This run uses the IHP SG13G2 PDK with a modified .lib file. The gates' delay, capacitance and power values were changed, so the results differ from those of the original IHP SG13G2. The other PDK files (.lef, .gds, wire RC) are unchanged.

===== src/rtl/ama_riscv_load_pkg.sv =====
// rtl/ama_riscv_load_pkg.sv - load funct3 codes, FSM state encoding and decode helpers
package ama_riscv_load_pkg;

  localparam logic [2:0] F3_LB  = 3'b000;
  localparam logic [2:0] F3_LH  = 3'b001;
  localparam logic [2:0] F3_LW  = 3'b010;
  localparam logic [2:0] F3_LD  = 3'b011;
  localparam logic [2:0] F3_LBU = 3'b100;
  localparam logic [2:0] F3_LHU = 3'b101;
  localparam logic [2:0] F3_LWU = 3'b110;

  typedef enum logic [2:0] {S_IDLE, S_RD0, S_RD1, S_CAP, S_RESP} load_state_e;

  localparam logic [2:0] ST_IDLE = S_IDLE;
  localparam logic [2:0] ST_RD0  = S_RD0;
  localparam logic [2:0] ST_RD1  = S_RD1;
  localparam logic [2:0] ST_CAP  = S_CAP;
  localparam logic [2:0] ST_RESP = S_RESP;

  function automatic logic [3:0] load_size(input logic [2:0] f3);
    return 4'd1 << f3[1:0];
  endfunction

  // Doubleword and unsigned-word loads only exist on RV64.
  function automatic logic load_legal(input logic [2:0] f3, input int xlen);
    if (f3 == 3'b111) return 1'b0;
    if ((xlen == 32) && ((f3 == F3_LD) || (f3 == F3_LWU))) return 1'b0;
    return 1'b1;
  endfunction

endpackage


===== src/rtl/ama_riscv_load_align_unit_if.sv =====
// rtl/ama_riscv_load_align_unit_if.sv - load request/response handshake bundle
interface ama_riscv_load_align_unit_if #(
  parameter int XLEN   = 32,
  parameter int ADDR_W = 32
);
  logic              req_valid;
  logic              req_ready;
  logic [ADDR_W-1:0] req_addr;
  logic [2:0]        req_funct3;
  logic              rsp_valid;
  logic              rsp_ready;
  logic [XLEN-1:0]   rsp_data;
  logic              rsp_err;

  modport master (
    output req_valid, req_addr, req_funct3, rsp_ready,
    input  req_ready, rsp_valid, rsp_data, rsp_err
  );

  modport slave (
    input  req_valid, req_addr, req_funct3, rsp_ready,
    output req_ready, rsp_valid, rsp_data, rsp_err
  );
endinterface


===== src/rtl/ama_riscv_load_extract.sv =====
// rtl/ama_riscv_load_extract.sv - pick size bytes at off from a two-word window and extend
module ama_riscv_load_extract #(
  parameter int XLEN = 32
) (
  input  logic [2*XLEN-1:0]         window,
  input  logic [$clog2(XLEN/8)-1:0] off,
  input  logic [3:0]                size,
  input  logic                      unsigned_ld,
  output logic [XLEN-1:0]           data
);
  logic [2*XLEN-1:0] shifted;
  logic [XLEN-1:0]   raw;
  logic [XLEN-1:0]   mask;
  logic              sign;

  always_comb begin
    shifted = window >> {off, 3'b000};
    raw     = shifted[XLEN-1:0];
    mask    = '1;
    sign    = 1'b0;
    case (size)
      4'd1: begin mask = XLEN'(8'hFF);         sign = raw[7];  end
      4'd2: begin mask = XLEN'(16'hFFFF);      sign = raw[15]; end
      4'd4: begin mask = XLEN'(32'hFFFF_FFFF); sign = raw[31]; end
      default: begin mask = '1;                sign = 1'b0;    end
    endcase
    data = (raw & mask) | ({XLEN{sign & ~unsigned_ld}} & ~mask);
  end
endmodule


===== src/rtl/ama_riscv_load_align_unit.sv =====
// rtl/ama_riscv_load_align_unit.sv - load FSM: decode, one or two DMEM reads, extract and extend
module ama_riscv_load_align_unit
  import ama_riscv_load_pkg::*;
#(
  parameter int XLEN        = 32,
  parameter int ADDR_W      = 32,
  parameter int MISALIGN_EN = 1
) (
  input  logic                             clk,
  input  logic                             rst_n,
  ama_riscv_load_align_unit_if.slave       bus,
  output logic                             dmem_en,
  output logic [ADDR_W-$clog2(XLEN/8)-1:0] dmem_addr,
  input  logic [XLEN-1:0]                  dmem_rdata
);
  localparam int OFF_W  = $clog2(XLEN/8);
  localparam int WORD_W = ADDR_W - OFF_W;

  logic [2:0]        state_q;
  logic [OFF_W-1:0]  off_q;
  logic [3:0]        size_q;
  logic              uns_q;
  logic              split_q;
  logic [XLEN-1:0]   lo_q;
  logic [XLEN-1:0]   rsp_data_q;
  logic              rsp_err_q;
  logic [XLEN-1:0]   ext_data;
  logic [2*XLEN-1:0] window;

  logic [OFF_W-1:0]  req_off;
  logic [3:0]        req_size;
  logic [4:0]        req_end;
  logic              req_split;
  logic              req_mis;
  logic              req_err;

  assign req_off   = bus.req_addr[OFF_W-1:0];
  assign req_size  = load_size(bus.req_funct3);
  assign req_end   = 5'(req_off) + 5'(req_size);
  assign req_split = req_end > 5'(XLEN/8);
  assign req_mis   = (4'(req_off) & (req_size - 4'd1)) != 4'd0;
  assign req_err   = !load_legal(bus.req_funct3, XLEN) || ((MISALIGN_EN == 0) && req_mis);

  assign bus.req_ready = (state_q == ST_IDLE);
  assign bus.rsp_valid = (state_q == ST_RESP);
  assign bus.rsp_data  = rsp_data_q;
  assign bus.rsp_err   = rsp_err_q;
  assign dmem_en       = (state_q == ST_RD0) || (state_q == ST_RD1);

  // Non-split loads sit in the low half, so off alone selects the bytes either way.
  assign window = split_q ? {dmem_rdata, lo_q} : {{XLEN{1'b0}}, dmem_rdata};

  ama_riscv_load_extract #(.XLEN(XLEN)) u_extract (
    .window      (window),
    .off         (off_q),
    .size        (size_q),
    .unsigned_ld (uns_q),
    .data        (ext_data)
  );

  always_ff @(posedge clk or negedge rst_n) begin
    if (!rst_n) begin
      state_q    <= ST_IDLE;
      off_q      <= '0;
      size_q     <= '0;
      uns_q      <= 1'b0;
      split_q    <= 1'b0;
      lo_q       <= '0;
      rsp_data_q <= '0;
      rsp_err_q  <= 1'b0;
      dmem_addr  <= '0;
    end else begin
      case (state_q)
        ST_IDLE: begin
          if (bus.req_valid) begin
            off_q   <= req_off;
            size_q  <= req_size;
            uns_q   <= bus.req_funct3[2];
            split_q <= req_split;
            if (req_err) begin
              rsp_err_q  <= 1'b1;
              rsp_data_q <= '0;
              state_q    <= ST_RESP;
            end else begin
              dmem_addr <= bus.req_addr[ADDR_W-1:OFF_W];
              state_q   <= ST_RD0;
            end
          end
        end
        ST_RD0: begin
          if (split_q) begin
            dmem_addr <= dmem_addr + WORD_W'(1);
            state_q   <= ST_RD1;
          end else begin
            state_q <= ST_CAP;
          end
        end
        // First word of a split load arrives while the second is being read.
        ST_RD1: begin
          lo_q    <= dmem_rdata;
          state_q <= ST_CAP;
        end
        ST_CAP: begin
          rsp_data_q <= ext_data;
          rsp_err_q  <= 1'b0;
          state_q    <= ST_RESP;
        end
        ST_RESP: begin
          if (bus.rsp_ready) state_q <= ST_IDLE;
        end
        default: state_q <= ST_IDLE;
      endcase
    end
  end
endmodule


===== src/flat_wrapper.sv =====
// flat-port wrapper written by rule: the top's interface ports become plain ports
module ama_riscv_load_align_unit_flat import ama_riscv_load_pkg::*;
#(
  parameter int XLEN        = 32,
  parameter int ADDR_W      = 32,
  parameter int MISALIGN_EN = 1
)
  (clk, rst_n, dmem_en, dmem_addr, dmem_rdata, bus_req_valid, bus_req_addr, bus_req_funct3, bus_rsp_ready, bus_req_ready, bus_rsp_valid, bus_rsp_data, bus_rsp_err);
  ama_riscv_load_align_unit_if #(.XLEN(XLEN), .ADDR_W(ADDR_W)) bus_i ();
  input  logic clk;
  input  logic rst_n;
  output logic dmem_en;
  output logic [ADDR_W-$clog2(XLEN/8)-1:0] dmem_addr;
  input  logic [XLEN-1:0] dmem_rdata;
  input wire logic [$bits(bus_i.req_valid)-1:0] bus_req_valid;
  input wire logic [$bits(bus_i.req_addr)-1:0] bus_req_addr;
  input wire logic [$bits(bus_i.req_funct3)-1:0] bus_req_funct3;
  input wire logic [$bits(bus_i.rsp_ready)-1:0] bus_rsp_ready;
  output wire logic [$bits(bus_i.req_ready)-1:0] bus_req_ready;
  output wire logic [$bits(bus_i.rsp_valid)-1:0] bus_rsp_valid;
  output wire logic [$bits(bus_i.rsp_data)-1:0] bus_rsp_data;
  output wire logic [$bits(bus_i.rsp_err)-1:0] bus_rsp_err;
  assign bus_i.req_valid = bus_req_valid;
  assign bus_i.req_addr = bus_req_addr;
  assign bus_i.req_funct3 = bus_req_funct3;
  assign bus_i.rsp_ready = bus_rsp_ready;
  assign bus_req_ready = bus_i.req_ready;
  assign bus_rsp_valid = bus_i.rsp_valid;
  assign bus_rsp_data = bus_i.rsp_data;
  assign bus_rsp_err = bus_i.rsp_err;
  ama_riscv_load_align_unit #(.XLEN(XLEN), .ADDR_W(ADDR_W), .MISALIGN_EN(MISALIGN_EN)) u_core (.clk(clk), .rst_n(rst_n), .bus(bus_i), .dmem_en(dmem_en), .dmem_addr(dmem_addr), .dmem_rdata(dmem_rdata));
endmodule

===== config.mk =====
export PLATFORM = ihp-sg13g2
export DESIGN_NAME = ama_riscv_load_align_unit_flat
export DESIGN_NICKNAME = d
export VERILOG_FILES = /design/src/rtl/ama_riscv_load_pkg.sv /design/src/rtl/ama_riscv_load_align_unit_if.sv /design/src/rtl/ama_riscv_load_extract.sv /design/src/rtl/ama_riscv_load_align_unit.sv /design/src/flat_wrapper.sv
export SDC_FILE = /design/constraint.sdc
export NUM_CORES = 1
export LEC_CHECK = 0
export ABC_AREA = 1
export BUFFER_PORTS_ARGS = -buffer_cell sg13g2_buf_4
export CAP_MARGIN = 0
export CORE_MARGIN = 25
export CORE_UTILIZATION = 61
export CTS_CLUSTER_SIZE = 5
export DETAILED_ROUTE_END_ITERATION = 12
export GPL_TIMING_DRIVEN = 0
export LIB_FILES = /design/modified/sg13g2_stdcell_typ_1p20V_25C.lib
export PLACE_DENSITY = 0.91
export SLEW_MARGIN = 20
export SYNTH_ARGS = -nofsm -noshare
export SYNTH_HDL_FRONTEND = slang
export SYNTH_SLANG_ARGS = --single-unit

===== constraint.sdc =====
create_clock -name clk -period 2.4 [get_ports clk]
set_input_delay 0.36 -clock clk [delete_from_list [all_inputs] [get_ports clk]]
set_output_delay 0.36 -clock clk [all_outputs]
set_load 0.1 [all_outputs]

===== ihp-sg13g2_excerpts/config.mk =====
# Some lines of ihp-sg13g2/config.mk
# The design's config.mk overrides what is set with ?=.
export DONT_USE_CELLS += \
sg13g2_lgcp_1 \
sg13g2_sighold \
sg13g2_slgcp_1 \
sg13g2_dfrbp_2
export IO_PLACER_V ?= Metal2
export IO_PLACER_H ?= Metal3
export MIN_ROUTING_LAYER    ?= Metal2
export MAX_ROUTING_LAYER    ?= Metal5

===== ihp-sg13g2_excerpts/tech.lef =====
# Some lines of ihp-sg13g2/lef/sg13g2_tech.lef
LAYER Metal2
  TYPE ROUTING ;
  DIRECTION VERTICAL ;
  PITCH 0.48 ;
  WIDTH 0.20 ;
END Metal2
LAYER Metal3
  TYPE ROUTING ;
  DIRECTION HORIZONTAL ;
  PITCH 0.42 ;
  WIDTH 0.20 ;
END Metal3
LAYER Metal4
  TYPE ROUTING ;
  DIRECTION VERTICAL ;
  PITCH 0.48 ;
  WIDTH 0.20 ;
END Metal4
LAYER Metal5
  TYPE ROUTING ;
  DIRECTION HORIZONTAL ;
  PITCH 0.42 ;
  WIDTH 0.20 ;
END Metal5
# Some lines of ihp-sg13g2/lef/sg13g2_stdcell.lef
SITE CoreSite
  CLASS CORE ;
  SIZE 0.48 BY 3.78 ;
END CoreSite

===== ihp-sg13g2_excerpts/setRC.tcl =====
# Some lines of ihp-sg13g2/setRC.tcl
# Resistance in kohm and capacitance in pF, per um of wire. Final timing uses extracted values instead.
set_layer_rc -layer Metal2 -resistance 2.53519E-03 -capacitance 1.69121E-04
set_layer_rc -layer Metal3 -resistance 1.54329E-03 -capacitance 1.82832E-04
set_layer_rc -layer Metal4 -resistance 6.31424E-04 -capacitance 1.66454E-04
set_layer_rc -layer Metal5 -resistance 6.84051E-04 -capacitance 8.57431E-05
set_wire_rc -signal -resistance 2.07259E-03 -capacitance 1.73072E-04
set_wire_rc -clock -resistance 2.48603E-03 -capacitance 1.44812E-04

===== ihp-sg13g2_excerpts/modified/cells.lib =====
/* modified .lib (not the original values) */
/* An excerpt, not the whole library; the values are the modified ones that the flow read. It holds,
   for a selection of cell families, the type with the most instances after synthesis of the first
   run. Some cells of the worst setup path after layout of the first run are included. Some of that
   path's arcs have their delay table, with only the index points near the path's slews and loads.
   Further tables are examples, with their first few index points only. Everything else is left out.
   */
/* /design/modified/sg13g2_stdcell_typ_1p20V_25C.lib (modified) */
library (sg13g2_stdcell_typ_1p20V_25C) {
  delay_model : table_lookup;
  capacitive_load_unit (1,pf);
  leakage_power_unit : "1pW";
  time_unit : "1ns";
  voltage_unit : "1V";
  nom_voltage : 1.2;
  power_lut_template (POWER_7x7ds1) {
    variable_1 : input_transition_time;
    variable_2 : total_output_net_capacitance;
  }
  lu_table_template (TIMING_DELAY_7x7ds1) {
    variable_1 : input_net_transition;
    variable_2 : total_output_net_capacitance;
  }
  power_lut_template (passive_POWER_7x1ds1) {
    variable_1 : input_transition_time;
  }
  cell (sg13g2_a21oi_1) {
    area : 9.072;
    cell_leakage_power : 58.3833;
    pin (Y) {
      direction : "output";
      function : "!((A1*A2)+B1)";
      max_capacitance : 0.3;
      timing () {
        related_pin : "A1";
        timing_sense : negative_unate;
        timing_type : combinational;
        cell_rise (TIMING_DELAY_7x7ds1) {
          index_1 ("0.0186, 0.0966, 0.174");
          index_2 ("0.001, 0.0234");
          values ( \
            "0.032368, 0.123305", \
            "0.050127, 0.145702", \
            "0.0598483, 0.164532" \
          );
        }
      }
    }
    pin (A1) {
      direction : "input";
      capacitance : 0.00213988;
    }
    pin (A2) {
      direction : "input";
      capacitance : 0.00216514;
    }
    pin (B1) {
      direction : "input";
      capacitance : 0.00204359;
    }
  }
  cell (sg13g2_and2_1) {
    area : 9.072;
    cell_leakage_power : 152.747;
    pin (X) {
      direction : "output";
      function : "(A*B)";
      max_capacitance : 0.3;
      timing () {
        related_pin : "A";
        timing_sense : positive_unate;
        timing_type : combinational;
        cell_rise (TIMING_DELAY_7x7ds1) {
          index_1 ("0.0186, 0.0966, 0.174");
          index_2 ("0.001, 0.0234, 0.039");
          values ( \
            "0.0503861, 0.102662, 0.135877", \
            "0.0748503, 0.127866, 0.161023", \
            "0.0909044, 0.144548, 0.177876" \
          );
        }
      }
    }
    pin (A) {
      direction : "input";
      capacitance : 0.00226288;
    }
    pin (B) {
      direction : "input";
      capacitance : 0.00225715;
    }
  }
  cell (sg13g2_buf_1) {
    area : 7.2576;
    cell_leakage_power : 68.3965;
    pin (X) {
      direction : "output";
      function : "A";
      max_capacitance : 0.3;
      timing () {
        related_pin : "A";
        timing_sense : positive_unate;
        timing_type : combinational;
        cell_rise (TIMING_DELAY_7x7ds1) {
          index_1 ("0.0186, 0.0966");
          index_2 ("0.001, 0.0234");
          values ( \
            "0.0328026, 0.0761079", \
            "0.054763, 0.0984905" \
          );
        }
      }
    }
    pin (A) {
      direction : "input";
      capacitance : 0.00208232;
    }
  }
  cell (sg13g2_dfrbpq_1) {
    area : 48.9888;
    cell_leakage_power : 336.941;
    pin (Q) {
      direction : "output";
      function : "IQ";
      max_capacitance : 0.3;
      timing () {
        related_pin : "CLK";
        timing_sense : non_unate;
        timing_type : rising_edge;
        cell_rise (TIMING_DELAY_7x7ds1) {
          index_1 ("0.0186, 0.0966");
          index_2 ("0.001, 0.0234, 0.039");
          values ( \
            "0.121923, 0.172814, 0.2066", \
            "0.151229, 0.202568, 0.236445" \
          );
        }
      }
    }
    pin (CLK) {
      direction : "input";
      capacitance : 0.00238192;
      internal_power () {
        rise_power (passive_POWER_7x1ds1) {
          index_1 ("0.0186, 0.0966");
          values ( \
            "0.0130352, 0.0125794" \
          );
        }
      }
    }
    pin (D) {
      direction : "input";
      capacitance : 0.00122087;
    }
    pin (RESET_B) {
      direction : "input";
      capacitance : 0.00437453;
    }
    ff (IQ,IQN) {
      clear : "RESET_B'";
      clocked_on : "CLK";
      next_state : "D";
    }
  }
  cell (sg13g2_inv_1) {
    area : 5.4432;
    cell_leakage_power : 44.7323;
    pin (Y) {
      direction : "output";
      function : "!(A)";
      max_capacitance : 0.3;
      timing () {
        related_pin : "A";
        timing_sense : negative_unate;
        timing_type : combinational;
        cell_rise (TIMING_DELAY_7x7ds1) {
          index_1 ("0.0186, 0.0966, 0.174, 0.3294");
          index_2 ("0.001, 0.0234");
          values ( \
            "0.0133671, 0.055183", \
            "0.0258917, 0.0827964", \
            "0.0321485, 0.10467", \
            "0.0399425, 0.138507" \
          );
        }
      }
    }
    pin (A) {
      direction : "input";
      capacitance : 0.00246601;
    }
  }
  cell (sg13g2_mux2_1) {
    area : 18.144;
    cell_leakage_power : 238.949;
    pin (X) {
      direction : "output";
      function : "(!S*A0)+(S*A1)";
      max_capacitance : 0.3;
      timing () {
        related_pin : "A0";
        timing_sense : positive_unate;
        timing_type : combinational;
        cell_rise (TIMING_DELAY_7x7ds1) {
          index_1 ("0.0186, 0.0966");
          index_2 ("0.001, 0.0234");
          values ( \
            "0.0443246, 0.0839456", \
            "0.0642493, 0.104057" \
          );
        }
      }
    }
    pin (A0) {
      direction : "input";
      capacitance : 0.002002;
    }
    pin (A1) {
      direction : "input";
      capacitance : 0.00207692;
    }
    pin (S) {
      direction : "input";
      capacitance : 0.00363622;
    }
  }
  cell (sg13g2_nand2_1) {
    area : 7.2576;
    cell_leakage_power : 71.4961;
    pin (Y) {
      direction : "output";
      function : "!(A*B)";
      max_capacitance : 0.3;
      timing () {
        related_pin : "A";
        timing_sense : negative_unate;
        timing_type : combinational;
        cell_fall (TIMING_DELAY_7x7ds1) {
          index_1 ("0.0186, 0.0966");
          index_2 ("0.001, 0.0234");
          values ( \
            "0.022009, 0.0906237", \
            "0.0386398, 0.120887" \
          );
        }
      }
      internal_power () {
        related_pin : "B";
        rise_power (POWER_7x7ds1) {
          index_1 ("0.0186, 0.0966, 0.174");
          index_2 ("0.001, 0.0234, 0.039");
          values ( \
            "0.00249359, 0.0026822, 0.00265065", \
            "0.00229858, 0.00250818, 0.00251482", \
            "0.0024473, 0.00242935, 0.00247679" \
          );
        }
      }
    }
    pin (A) {
      direction : "input";
      capacitance : 0.00256848;
    }
    pin (B) {
      direction : "input";
      capacitance : 0.00265053;
    }
  }
  cell (sg13g2_nor2_1) {
    area : 7.2576;
    cell_leakage_power : 48.0956;
    pin (Y) {
      direction : "output";
      function : "!(A+B)";
      max_capacitance : 0.3;
    }
    pin (A) {
      direction : "input";
      capacitance : 0.00279743;
    }
    pin (B) {
      direction : "input";
      capacitance : 0.00268554;
    }
  }
  cell (sg13g2_nor2b_1) {
    area : 9.072;
    pin (Y) {
      direction : "output";
      function : "!(A+!B_N)";
      max_capacitance : 0.3;
      timing () {
        related_pin : "A";
        timing_sense : negative_unate;
        timing_type : combinational;
        cell_rise (TIMING_DELAY_7x7ds1) {
          index_1 ("0.0186, 0.0966, 0.174");
          index_2 ("0.001, 0.0234");
          values ( \
            "0.0342623, 0.163045", \
            "0.0565065, 0.197259", \
            "0.0684978, 0.229698" \
          );
        }
      }
    }
    pin (A) {
      direction : "input";
      capacitance : 0.0026896;
    }
    pin (B_N) {
      direction : "input";
      capacitance : 0.00208466;
    }
  }
  cell (sg13g2_o21ai_1) {
    area : 9.072;
    cell_leakage_power : 79.7832;
    pin (Y) {
      direction : "output";
      function : "!((A1+A2)*B1)";
      max_capacitance : 0.3;
      timing () {
        related_pin : "A1";
        timing_sense : negative_unate;
        timing_type : combinational;
        cell_rise (TIMING_DELAY_7x7ds1) {
          index_1 ("0.0186, 0.0966, 0.174");
          index_2 ("0.001, 0.0234");
          values ( \
            "0.0461206, 0.154303", \
            "0.0657903, 0.176662", \
            "0.07858, 0.195798" \
          );
        }
      }
      internal_power () {
        related_pin : "B1";
        rise_power (POWER_7x7ds1) {
          index_1 ("0.0186, 0.0966");
          index_2 ("0.001, 0.0234, 0.039");
          values ( \
            "0.00271004, 0.00353186, 0.00351966", \
            "0.00246462, 0.00315416, 0.00321652" \
          );
        }
      }
    }
    pin (A1) {
      direction : "input";
      capacitance : 0.00370871;
    }
    pin (A2) {
      direction : "input";
      capacitance : 0.00367466;
    }
    pin (B1) {
      direction : "input";
      capacitance : 0.00353059;
    }
  }
  cell (sg13g2_xnor2_1) {
    area : 14.5152;
    cell_leakage_power : 198.662;
    pin (Y) {
      direction : "output";
      function : "!(A^B)";
      max_capacitance : 0.3;
      timing () {
        related_pin : "A";
        timing_sense : non_unate;
        timing_type : combinational;
        cell_rise (TIMING_DELAY_7x7ds1) {
          index_1 ("0.0186, 0.0966, 0.174");
          index_2 ("0.001, 0.0234, 0.039");
          values ( \
            "0.0369893, 0.126762, 0.187916", \
            "0.0557177, 0.148636, 0.210038", \
            "0.0673521, 0.16753, 0.229461" \
          );
        }
      }
    }
    pin (A) {
      direction : "input";
      capacitance : 0.00579044;
    }
    pin (B) {
      direction : "input";
      capacitance : 0.00524096;
    }
  }
}

(results with the modified .lib)
After elaboration in Yosys (flattened, before gate mapping)
Index checks and enable logic that the tools add are counted.
{"block": "word_totals", "register_bits": 106, "inputBits": 71, "output_inout_bits": 66, "wordCells": 69}
{"block": "op_classes", "add_sub_neg": 2, "order_cmp": 1, "eq_ne": 15, "shift": 2, "muxes": 25, "bitwise": 6, "reduce_logical": 9}
{"cell": "32-bit case mux with 2 select lines", "count": 2}
{"cell": "30-bit 2-to-1 mux", "count": 3}
{"cell": "32-bit AND", "count": 2}
{"cell": "32-bit 2-to-1 mux", "count": 2}
{"cell": "64-bit 2-to-1 mux", "count": 1}
{"cell": "64-bit by 5-bit right shift with 32-bit output", "count": 1}
{"cell": "30-bit case mux with 2 select lines", "count": 1}
{"cell": "32-bit inverter", "count": 1}
{"cell": "32-bit bitwise OR", "count": 1}
{"cell": "30-bit by 1-bit adder with 30-bit output (second input constant)", "count": 1}
{"cell": "3-bit case mux with 5 select lines", "count": 1}
{"cell": "1-bit 2-to-1 mux", "count": 10}
{"cell": "3-bit by 2-bit == test with 1-bit output (second input constant)", "count": 3}
{"cell": "3-bit == test (second input constant)", "count": 3}
{"cell": "3-bit 2-to-1 mux", "count": 3}
{"cell": "2-bit != test (second input constant)", "count": 3}
{"cell": "2-bit by 4-bit adder with 5-bit output", "count": 1}
{"cell": "5-bit by 3-bit greater-than comparator with 1-bit output (second input constant)", "count": 1}
{"cell": "4-bit by 1-bit == test with 1-bit output (second input constant)", "count": 1}
{"cell": "4-bit by 2-bit == test with 1-bit output (second input constant)", "count": 1}
{"cell": "4-bit by 3-bit == test with 1-bit output (second input constant)", "count": 1}
{"cell": "2-bit by 1-bit != test with 1-bit output (second input constant)", "count": 2}
{"cell": "2-bit AND reduction", "count": 2}
{"cell": "4-bit AND reduction", "count": 1}
{"cell": "other kinds (10)", "count": 12}

Longest topological paths before layout
Gate-level depths: netlist of the first run.
{"block": "logic_depth", "word_depth": 9, "mapped_depth": 20, "mapped_depth_nobuf": 20}

Cells and area by module
From an unflattened synthesis of the first run, not the netlist that was laid out.
{"block": "hier_totals", "hier_cells": 963, "hier_area_um2": 12081.5}
{"mod": "ama_riscv_load_align_unit", "instances": 1, "cells_per_inst": 716, "area_per_inst_um2": 9964.3, "seq_area_each_um2": 5192.8}
{"mod": "ama_riscv_load_extract", "instances": 1, "cells_per_inst": 247, "area_per_inst_um2": 2117.1, "seq_area_each_um2": 0.0}

Worst setup path before layout of the first run
OpenSTA, ideal clock, no wires.
{"block": "synth_timing", "kind": "reg-to-reg", "startpoint": "reg u_core.dmem_addr[0]", "endpoint": "reg u_core.dmem_addr[26]", "setup_ns": 0.091, "arrival_time_ns": 1.616, "required_time_ns": 2.309, "slack_ns": 0.693, "path_stages_with_launch": 21, "n_path_buf": 0, "synth_period_minus_slack_ns": 1.707, "path_cell_list": "dfrbpq_1 nand3_1 inv_1 nand4_1 inv_2 nand4_1 inv_1 nand4_1 inv_1 nand4_1 inv_1 nand4_1 inv_1 nand4_1 inv_1 nand3_1 inv_2 nand2_2 xnor2_1 o21ai_1 nand2_1"}
{"block": "synth_via", "elab_chain_len": 3}
{"element": "from (decl)", "line_no": "ama_riscv_load_align_unit.sv:13", "rtl": "output logic [ADDR_W-$clog2(XLEN/8)-1:0] dmem_addr,"}
{"element": "from (signal assigned)", "line_no": "ama_riscv_load_align_unit.sv:85", "rtl": "dmem_addr <= bus.req_addr[ADDR_W-1:OFF_W];"}
{"element": "from (signal assigned)", "line_no": "ama_riscv_load_align_unit.sv:92", "rtl": "dmem_addr <= dmem_addr + WORD_W'(1);"}
{"element": "30-bit by 1-bit adder with 30-bit output", "line_no": "ama_riscv_load_align_unit.sv:92"}
{"element": "30-bit 2-to-1 mux", "line_no": "ama_riscv_load_align_unit.sv:91", "rtl": "if (split_q) begin"}
{"element": "30-bit case mux with 2 select lines", "line_no": "ama_riscv_load_align_unit.sv:73", "rtl": "case (state_q)"}
Every way passes these cells. The select of a mux whose other input is x is not followed.
A chain may end at the register's enable or synchronous reset.

Worst setup path after layout of the first run
{"block": "layout_timing", "startpoint": "reg u_core.dmem_addr[0]", "endpoint": "reg u_core.dmem_addr[29]"}
The elaborated chain is that of the path after synthesis.

The excerpt's cells in the synthesized netlist of the first run
{"lib_cell": "o21ai_1", "count": 166, "area_um2": 1506.0}
{"lib_cell": "nand2_1", "count": 142, "area_um2": 1030.6}
{"lib_cell": "inv_1", "count": 111, "area_um2": 604.2}
{"lib_cell": "dfrbpq_1", "count": 106, "area_um2": 5192.8}
{"lib_cell": "a21oi_1", "count": 101, "area_um2": 916.3}
{"lib_cell": "buf_1", "count": 53, "area_um2": 384.7}
{"lib_cell": "nor2_1", "count": 13, "area_um2": 94.3}
{"lib_cell": "mux2_1", "count": 9, "area_um2": 163.3}
{"lib_cell": "xnor2_1", "count": 9, "area_um2": 130.6}
{"lib_cell": "and2_1", "count": 3, "area_um2": 27.2}
{"lib_cell": "nor2b_1", "count": 3, "area_um2": 27.2}
{"lib_cell": "other types (11)", "count": 101, "area_um2": 1120.7}
{"lib_cell": "all cells", "count": 817, "area_um2": 11197.8}

Worst setup path after layout of the first run, arc by arc
Loads are pin plus wire capacitance. Wire resistance can move a delay away from a plain table lookup.
{"block": "layout_launch", "kind": "reg-to-reg", "launch_clk_at_ns": 0.2011}
{"lib_cell": "dfrbpq_1", "pins": "CLK->Q", "edge_in_out": "rise->rise", "wire_delay_in_ns": 0.0000, "in_slew_ns": 0.0215, "output_load_pF": 0.0247, "arc_delay_ns": 0.1766, "t_out_ns": 0.3778}
{"lib_cell": "nand3_1", "pins": "A->Y", "edge_in_out": "rise->fall", "wire_delay_in_ns": 0.0001, "in_slew_ns": 0.0829, "output_load_pF": 0.0134, "arc_delay_ns": 0.1061, "t_out_ns": 0.4840}
{"lib_cell": "inv_1", "pins": "A->Y", "edge_in_out": "fall->rise", "wire_delay_in_ns": 0.0001, "in_slew_ns": 0.0988, "output_load_pF": 0.0029, "arc_delay_ns": 0.0310, "t_out_ns": 0.5150}
{"lib_cell": "nand4_1", "pins": "A->Y", "edge_in_out": "rise->fall", "wire_delay_in_ns": 0.0000, "in_slew_ns": 0.0234, "output_load_pF": 0.0121, "arc_delay_ns": 0.1078, "t_out_ns": 0.6228}
{"lib_cell": "inv_2", "pins": "A->Y", "edge_in_out": "fall->rise", "wire_delay_in_ns": 0.0001, "in_slew_ns": 0.1196, "output_load_pF": 0.0122, "arc_delay_ns": 0.0393, "t_out_ns": 0.6622}
{"lib_cell": "nand4_1", "pins": "A->Y", "edge_in_out": "rise->fall", "wire_delay_in_ns": 0.0001, "in_slew_ns": 0.0310, "output_load_pF": 0.0150, "arc_delay_ns": 0.1265, "t_out_ns": 0.7888}
{"lib_cell": "inv_1", "pins": "A->Y", "edge_in_out": "fall->rise", "wire_delay_in_ns": 0.0003, "in_slew_ns": 0.1417, "output_load_pF": 0.0050, "arc_delay_ns": 0.0414, "t_out_ns": 0.8305}
{"lib_cell": "nand4_1", "pins": "A->Y", "edge_in_out": "rise->fall", "wire_delay_in_ns": 0.0000, "in_slew_ns": 0.0322, "output_load_pF": 0.0219, "arc_delay_ns": 0.1676, "t_out_ns": 0.9982}
{"lib_cell": "inv_1", "pins": "A->Y", "edge_in_out": "fall->rise", "wire_delay_in_ns": 0.0004, "in_slew_ns": 0.1932, "output_load_pF": 0.0039, "arc_delay_ns": 0.0430, "t_out_ns": 1.0416}
{"lib_cell": "nand4_1", "pins": "A->Y", "edge_in_out": "rise->fall", "wire_delay_in_ns": 0.0000, "in_slew_ns": 0.0346, "output_load_pF": 0.0182, "arc_delay_ns": 0.1470, "t_out_ns": 1.1886}
{"lib_cell": "inv_1", "pins": "A->Y", "edge_in_out": "fall->rise", "wire_delay_in_ns": 0.0002, "in_slew_ns": 0.1660, "output_load_pF": 0.0049, "arc_delay_ns": 0.0439, "t_out_ns": 1.2327}
{"lib_cell": "nand4_1", "pins": "A->Y", "edge_in_out": "rise->fall", "wire_delay_in_ns": 0.0000, "in_slew_ns": 0.0343, "output_load_pF": 0.0266, "arc_delay_ns": 0.1954, "t_out_ns": 1.4282}
{"lib_cell": "inv_1", "pins": "A->Y", "edge_in_out": "fall->rise", "wire_delay_in_ns": 0.0004, "in_slew_ns": 0.2283, "output_load_pF": 0.0048, "arc_delay_ns": 0.0486, "t_out_ns": 1.4772}
{"lib_cell": "nand4_1", "pins": "A->Y", "edge_in_out": "rise->fall", "wire_delay_in_ns": 0.0000, "in_slew_ns": 0.0396, "output_load_pF": 0.0171, "arc_delay_ns": 0.1415, "t_out_ns": 1.6187}
{"lib_cell": "nor2b_1", "pins": "A->Y", "edge_in_out": "fall->rise", "wire_delay_in_ns": 0.0003, "in_slew_ns": 0.1571, "output_load_pF": 0.0168, "arc_delay_ns": 0.1765, "t_out_ns": 1.7955}
{"lib_cell": "nand4_1", "pins": "A->Y", "edge_in_out": "rise->fall", "wire_delay_in_ns": 0.0001, "in_slew_ns": 0.1654, "output_load_pF": 0.0042, "arc_delay_ns": 0.0935, "t_out_ns": 1.8891}
{"lib_cell": "nand2_1", "pins": "A->Y", "edge_in_out": "fall->rise", "wire_delay_in_ns": 0.0000, "in_slew_ns": 0.0755, "output_load_pF": 0.0039, "arc_delay_ns": 0.0354, "t_out_ns": 1.9245}
{"lib_cell": "nand3_1", "pins": "B->Y", "edge_in_out": "rise->fall", "wire_delay_in_ns": 0.0000, "in_slew_ns": 0.0270, "output_load_pF": 0.0036, "arc_delay_ns": 0.0526, "t_out_ns": 1.9772}
{"lib_cell": "nand2_1", "pins": "A->Y", "edge_in_out": "fall->rise", "wire_delay_in_ns": 0.0000, "in_slew_ns": 0.0455, "output_load_pF": 0.0052, "arc_delay_ns": 0.0316, "t_out_ns": 2.0088}
{"lib_cell": "nand2_1", "pins": "A->Y", "edge_in_out": "rise->fall", "wire_delay_in_ns": 0.0000, "in_slew_ns": 0.0256, "output_load_pF": 0.0051, "arc_delay_ns": 0.0363, "t_out_ns": 2.0451}
{"block": "layout_path_end", "arrival_time_ns": 2.0452, "required_time_ns": 2.5120, "slack_ns": 0.4668}

(results with the modified .lib)
==> results of run 1 <==
==> flip-flops by register name, summed over array words and instances, names as in the netlist <==
signal,count
u_core.uns_q,1
u_core.size_q,4
u_core.off_q,2
u_core.dmem_addr,30
u_core.lo_q,32
u_core.state_q,3
u_core.bus.rsp_err,1
u_core.bus.rsp_data,32
u_core.split_q,1
==> cells in the mapped netlist <==
cell type and count:
o21ai_1 166, nand2_2 2, nor4_1 1, nor2_1 13, dfrbpq_1 106, nand2_1 142, a221oi_1 2, nand2b_1 10
nor3_1 1, a22oi_1 17, nor2b_1 3, inv_1 111, nand3_1 18, a21o_1 39, a21oi_1 101, xnor2_1 9
buf_1 53, inv_2 2, mux2_1 9, and2_1 3, nand4_1 8, buf_4 1
==> logic make-up after synthesis <==
kind of cell,share of synthesized area [%]
AOI/OAI and AO/OA,27.96
xor gates and xnor gates,1.167
buffers and inverters,9.090
DFF,46.37
muxes,1.458
and+or+nand+nor,13.95
==> power groups by stage <==
stage / clock network, mW / logic (mW) / registers, mW
floorplan: 0 / 2.34 / 5.81
global placement: 0 / 5.16 / 4.46
detailed placement: 0 / 5.56 / 4.49
CTS: 1.07 / 5.61 / 4.48
global route: 1.13 / 6.01 / 4.54
finish: 1.06 / 5.68 / 4.49
==> routing by layer <==
layer   vias up  routed length, um
Metal2     3089              14760
Metal4       29               2318
Metal1     3260                  -
Metal5        -                211
Metal3      414              13470
==> layout make-up <==
type,count,area share [%]
Inverter,113,4.389
Sequential cell,106,36.83
Clock inverter,6,0.2317
Timing Repair Buffer,205,17.55
Clock buffer,17,2.780
Buffer,54,2.831
Multi-Input combinational cell,544,35.38
==> worst min-delay path: stages (launching register included) <==
cell and delay (ns):
dfrbpq_1 0.13, nand2_1 0.03, o21ai_1 0.02
==> through the flow <==
| step | cell area [um^2] | util, % | setup slack, ns | hold slack (ns) |
|---|---|---|---|---|
| floorplan | 11200 | - | 0.6926 | 0.1973 |
| global route | 14100 | 79.00 | 0.3046 | 0.2251 |
| finish | 14100 | 79.00 | 0.4668 | 0.2117 |
| global placement | 13170 | 73.82 | 0.6977 | 0.2037 |
| CTS | 14100 | 79.00 | 0.5567 | 0.2132 |
| detailed placement | 13670 | 76.62 | 0.5773 | 0.2080 |
==> worst min-delay path by stage <==
stage / slack (ns) / end / start / cells after the start
after floorplan: 0.20 / u_core.lo_q[0]$_DFFE_PN0P_ / u_core.lo_q[0]$_DFFE_PN0P_ / 2
after global placement: 0.20 / u_core.lo_q[9]$_DFFE_PN0P_ / u_core.lo_q[9]$_DFFE_PN0P_ / 2
after detailed placement: 0.21 / u_core.lo_q[30]$_DFFE_PN0P_ / u_core.lo_q[30]$_DFFE_PN0P_ / 2
after CTS: 0.21 / u_core.bus.rsp_err$_DFFE_PN0P_ / u_core.bus.rsp_err$_DFFE_PN0P_ / 2
after global routing: 0.23 / u_core.lo_q[28]$_DFFE_PN0P_ / u_core.lo_q[28]$_DFFE_PN0P_ / 2
final: 0.21 / u_core.lo_q[3]$_DFFE_PN0P_ / u_core.lo_q[3]$_DFFE_PN0P_ / 2
==> reports/metrics.cfg, run 1 <==
[status]
status=complete, but fails checks
violations=max-fanout violations

[power]
combPwrFrac_pct=50.6
power_mw=11.23
pwr-share-seq_pct=40.0
clkPwrFrac_pct=9.5
switching_share_pct=39.18
intPower_mw=6.827
p_leak_nw=285.9
switchingPower_mw=4.399
p_per_area_nw_per_um2=796.3
ir_worst_vdd_mv=9.558

[worst_setup_path]
cp-endpoint=u_core.dmem_addr[29]$_DFFE_PN0P_
reg2reg_slack_ns=0.47
path_depth=19
slowest_stage=nand4_1
cp_cell_sequence=nand3_1 -> inv_1 -> nand4_1 -> inv_2 -> nand4_1 -> inv_1 -> nand4_1 -> inv_1 -> nand4_1 -> inv_1 -> nand4_1 -> inv_1 -> nand4_1 -> nor2b_1 -> nand4_1 -> nand2_1 -> nand3_1 -> nand2_1 -> nand2_1
end_kind=flop
critical_path_peak_fanout=5
r2r_cells=19
crit_family=simple AND/OR/NAND/NOR gates
critical_path.startpoint=u_core.dmem_addr[0]$_DFFE_PN0P_
cp.buffers_inverters=6
worstPathArrival_ns=2.05
regToRegEndpoint=u_core.dmem_addr[29]$_DFFE_PN0P_
required_ns=2.51
worstSetupPathType=flop to flop
worstReg2RegStart=u_core.dmem_addr[0]$_DFFE_PN0P_
cpMostUsedCell=nand4_1
startpoint_type=flop
cpPeakStageDelay_ns=0.20

[synthesis]
syn_nets=888
yosysWarnings=1
netlist_area_um2=11200
synth-seq-cells=106
ys_types=22
yosys.area.top_type=dfrbpq_1
synth_top_area_share_pct=46.37
synth.avg_cell_area_um2=13.71
ys_seq_area_share_pct=46.37
syn_inst=817
synthTopCellsByArea=dfrbpq_1 (46%), o21ai_1 (13%), nand2_1 (9.2%)

[floorplanning]
fp.dieW_um=185.5
tap_cells=0
start_util_pct=62.76
coreArea_um2=17840
die_y_um=185.5
ios=137
die_area_um2=34410
rows=35

[global_routing]
overflow=0
use_metal4_pct=0.4608
grt.busiest_layer=Metal2
grt_usage_pct=12.05
use_metal3_pct=18.75
grt_max_degree=17
antenna_found_initial=0
metal2_usage_pct=30.20
grt_pass1_wl_um=46350
grt_pass1_vias=6494

[drt]
drtIter0Drc=637
drt-wirelength-per-cell_um=29.43
via_per_inst=6.500
ant_nets=0
routed_wl_um=30760
drtPass1Iterations=5
vias=6792
drc_errors=0

[timing]
fmax_mhz=517.3
worst_slew_pin_slew_ns=0.2283
fin_worst_skew_ns=0.003709
drv_fanout=1
finalSetupTns_ns=0
min_period_ns=1.933
finalCritPeriodShare_pct=80.55
finalHoldViolations=0
setup_viol=0
rsz0062_at_grt=no
max-slew-margin-rel_pct=90.90
report.final.slew_viol_count=0

[placed_design]
hpwl_um=25420
portBuffers=136
placedCellCount=1022
gp_congestion=0.5238

[clocking]
cts-buffers-inserted=17
cts_root_buffer=buf_4
postCtsSetupRepairBufs=0
cts_resized=0
cts_max_level=4
cts.sinks=106
cts_tree=done
cts_hold_buffers=0
clkLatencyLatePin_ns=0.20
clkSlewWorstSetupHoldPaths_ns=0.02
clock_path_buffers=2

[cells_and_area]
multi_input_area_um2=4988
final_common_cell=o21ai_1
fin_nets=1112
seqCellArea_um2=5193
final_cell_mix=o21ai_1 (166), nand2_1 (142), buf_4 (138)
antenna_cells=0
area_growth_pct=25.89
num-fill-cells=764
drive_gt1_share_pct=15.12
instances_no_fill=1045

[run]
maxCapViolations=0

[min_path]
hold_path_class=flop to flop

Note: power is estimated with default switching activity, not from simulation.
==> run 2, diff against run 1 <==
- CORE_UTILIZATION: 61 -> 56
- PLACE_DENSITY: 0.91 -> 0.84
- clock period: 2.4 -> 1.79 ns (I/O delays scaled with it)
(results with the modified .lib)
==> reports/metrics.cfg, run 2 (synthesis gave the netlist of run 1 again) <==
[clocking]
cts-buffers-inserted=17  ; unchanged
postCtsSetupRepairBufs=0  ; unchanged
cts_root_buffer=buf_8
clkLatencyLatePin_ns=0.18  ; -0.02 ns
cts.sinks=106  ; unchanged
clock_path_buffers=2  ; unchanged
cts_hold_buffers=0  ; unchanged
clkSlewWorstSetupHoldPaths_ns=0.02  ; about the same
cts_resized=0  ; unchanged
cts_tree=done
cts_max_level=4  ; unchanged

[cells_and_area]
final_area_um2=14500  ; +2.9%
area_growth_pct=29.50
final_cell_mix=o21ai_1 (166), nand2_1 (142), buf_4 (138)
fin_util_pct=73.73  ; -5.3 points
antenna_cells=0  ; unchanged
drive_gt1_share_pct=15.33  ; +0.21 points
fin_nets=1117  ; +0.45%
final_common_cell=o21ai_1

[global_routing]
grt_usage_pct=10.94  ; -1.1 points
grt_max_degree=17  ; unchanged
antenna_found_initial=0  ; unchanged
overflow=0  ; unchanged
grt_pass1_vias=6417  ; -1.2%
grt_pass1_wl_um=45120  ; -2.7%

[timing]
fmax_mhz=582.2  ; +13%
setup_viol=0  ; unchanged
drv_fanout=1  ; unchanged
setup_ws_ns=0.07230  ; -0.3945 ns
worst_slew_pin_slew_ns=0.1708  ; -0.05743 ns
min_period_ns=1.718  ; -0.2155 ns
report.final.slew_viol_count=0  ; unchanged
finalCritPeriodShare_pct=95.96  ; +15 points
max-slew-margin-rel_pct=93.19  ; +2.3 points
finalHoldViolations=0  ; unchanged
fin_worst_skew_ns=0.003917  ; +0.0002077 ns

[drt]
drtIter0Drc=570  ; -11%
drc_errors=0  ; unchanged
drt-wirelength-per-cell_um=28.75  ; -2.3%
drtPass1Iterations=5  ; unchanged
vias=6642  ; -2.2%
via_per_inst=6.326  ; -2.7%
routed_wl_um=30190  ; -1.8%
ant_nets=0  ; unchanged

[worst_setup_path]
required_ns=1.88  ; -0.63 ns
critical_path_peak_fanout=5  ; unchanged
slowest_stage=dfrbpq_1
cp_cell_sequence=nand3_1 -> inv_1 -> nand4_1 -> inv_2 -> nand4_1 -> buf_2 -> inv_1 -> nand4_1 -> buf_4 -> inv_1 -> nand4_1 -> inv_1 -> nand4_1 -> buf_2 -> inv_1 -> nand4_1 -> inv_1 -> nand3_1 -> inv_2 -> nand2_2 -> xnor2_1 -> o21ai_1 -> nand2_1
cpPeakStageDelay_ns=0.17  ; -0.03 ns
crit_family=simple AND/OR/NAND/NOR gates
worstPathArrival_ns=1.80  ; -0.25 ns
startpoint_type=flop
critical_path.startpoint=u_core.dmem_addr[0]$_DFFE_PN0P_
worstReg2RegStart=u_core.dmem_addr[0]$_DFFE_PN0P_
cp.buffers_inverters=11  ; +5
worstSetupPathType=flop to flop
end_kind=flop

[floorplanning]
start_util_pct=56.93  ; -5.8 points
coreArea_um2=19670  ; +10%
tap_cells=0  ; unchanged
fp.dieW_um=191.4  ; +3.2%
die_area_um2=36640  ; +6.5%
rows=37  ; +5.7%
die_y_um=191.4  ; +3.2%
ios=137  ; unchanged

[run]
maxCapViolations=0  ; unchanged

[placed_design]
place_ws_ns=0.04959  ; -0.5277 ns
placed_area_um2=13660  ; -0.11%
portBuffers=136  ; unchanged
hpwl_um=24570  ; -3.3%
gp_congestion=0.5294  ; +1.1%

[min_path]
hp-start=bus_req_addr[6]
hold_path_class=input port to flop

[status]
status=complete, but fails checks
violations=max-fanout violations

[power]
p_leak_nw=377.1  ; +32%
p_per_area_nw_per_um2=1100  ; +38%
ir_worst_vdd_mv=20.84  ; +120%
power_mw=15.96  ; +42%

run 2: cell count changes in the layout (fill, tap and decap cells not counted):
cell / delta
buf_8: -15
buf_1: +2
buf_2: +2
buf_16: +16
run 2: worst paths after layout:
| path | end | cells past startpoint | slack (ns) |
|---|---|---|---|
| worst max-delay path | u_core.dmem_addr[28]$_DFFE_PN0P_ | 23 | 0.07 |
| worst min-delay path | u_core.dmem_addr[4]$_DFFE_PN0P_ | 3 | 0.21 |
| worst max register to register | u_core.dmem_addr[28]$_DFFE_PN0P_ | 23 | 0.07 |
| worst min register to register | u_core.lo_q[17]$_DFFE_PN0P_ | 2 | 0.21 |
| max in group asynchronous | u_core.bus.rsp_data[27]$_DFFE_PN0P_ | 4 | 1.16 |
| min in group asynchronous | u_core.bus.rsp_data[2]$_DFFE_PN0P_ | 2 | 0.34 |
run 2: routing by layer:
metal   vias up  GRT usage [%]  wire (um)
Metal1     3260              -          -
Metal3      342          17.74      13800
Metal4       12         0.5506       2133
Metal2     3028          26.33      14120
Metal5        -        0.08661        132
run 2: worst reg2reg max path, stage by stage (launching register included):
cell      delay (ns)
dfrbpq_1        0.17
nand3_1         0.09
inv_1           0.03
nand4_1         0.09
inv_2           0.04
nand4_1         0.08
buf_2           0.08
inv_1           0.02
nand4_1         0.06
buf_4           0.06
inv_1           0.02
nand4_1         0.12
inv_1           0.04
nand4_1         0.07
buf_2           0.08
inv_1           0.02
nand4_1         0.14
inv_1           0.04
nand3_1         0.13
inv_2           0.05
nand2_2         0.04
xnor2_1         0.06
o21ai_1         0.06
nand2_1         0.04
run 2: where the power goes:
part | internal (mW) | switching, mW
clock | 1.74 | 0.654
combinational | 2.70 | 4.86
sequential | 5.57 | 0.429
total | 10.0 | 5.94
run 2: final cells by class:
type | instances | area, um^2
Timing Repair Buffer | 210 | 2522
Clock inverter | 6 | 32.66
Fill cell | 916 | 5167
Sequential cell | 106 | 5193
Buffer | 54 | 399.2
Inverter | 113 | 618.7
Clock buffer | 17 | 749.3
Multi-Input combinational cell | 544 | 4988
run 2: stage by stage:
step	std cells	TNS, ns	hold slack, ns
2_1_floorplan	817	0	0.1973
3_3_place_gp	953	0	0.2034
3_5_place_dp	1020	0	0.2062
4_1_cts	1043	0	0.1958
5_1_grt	1050	-0.3189	0.1931
6_report	1050	0	0.2065
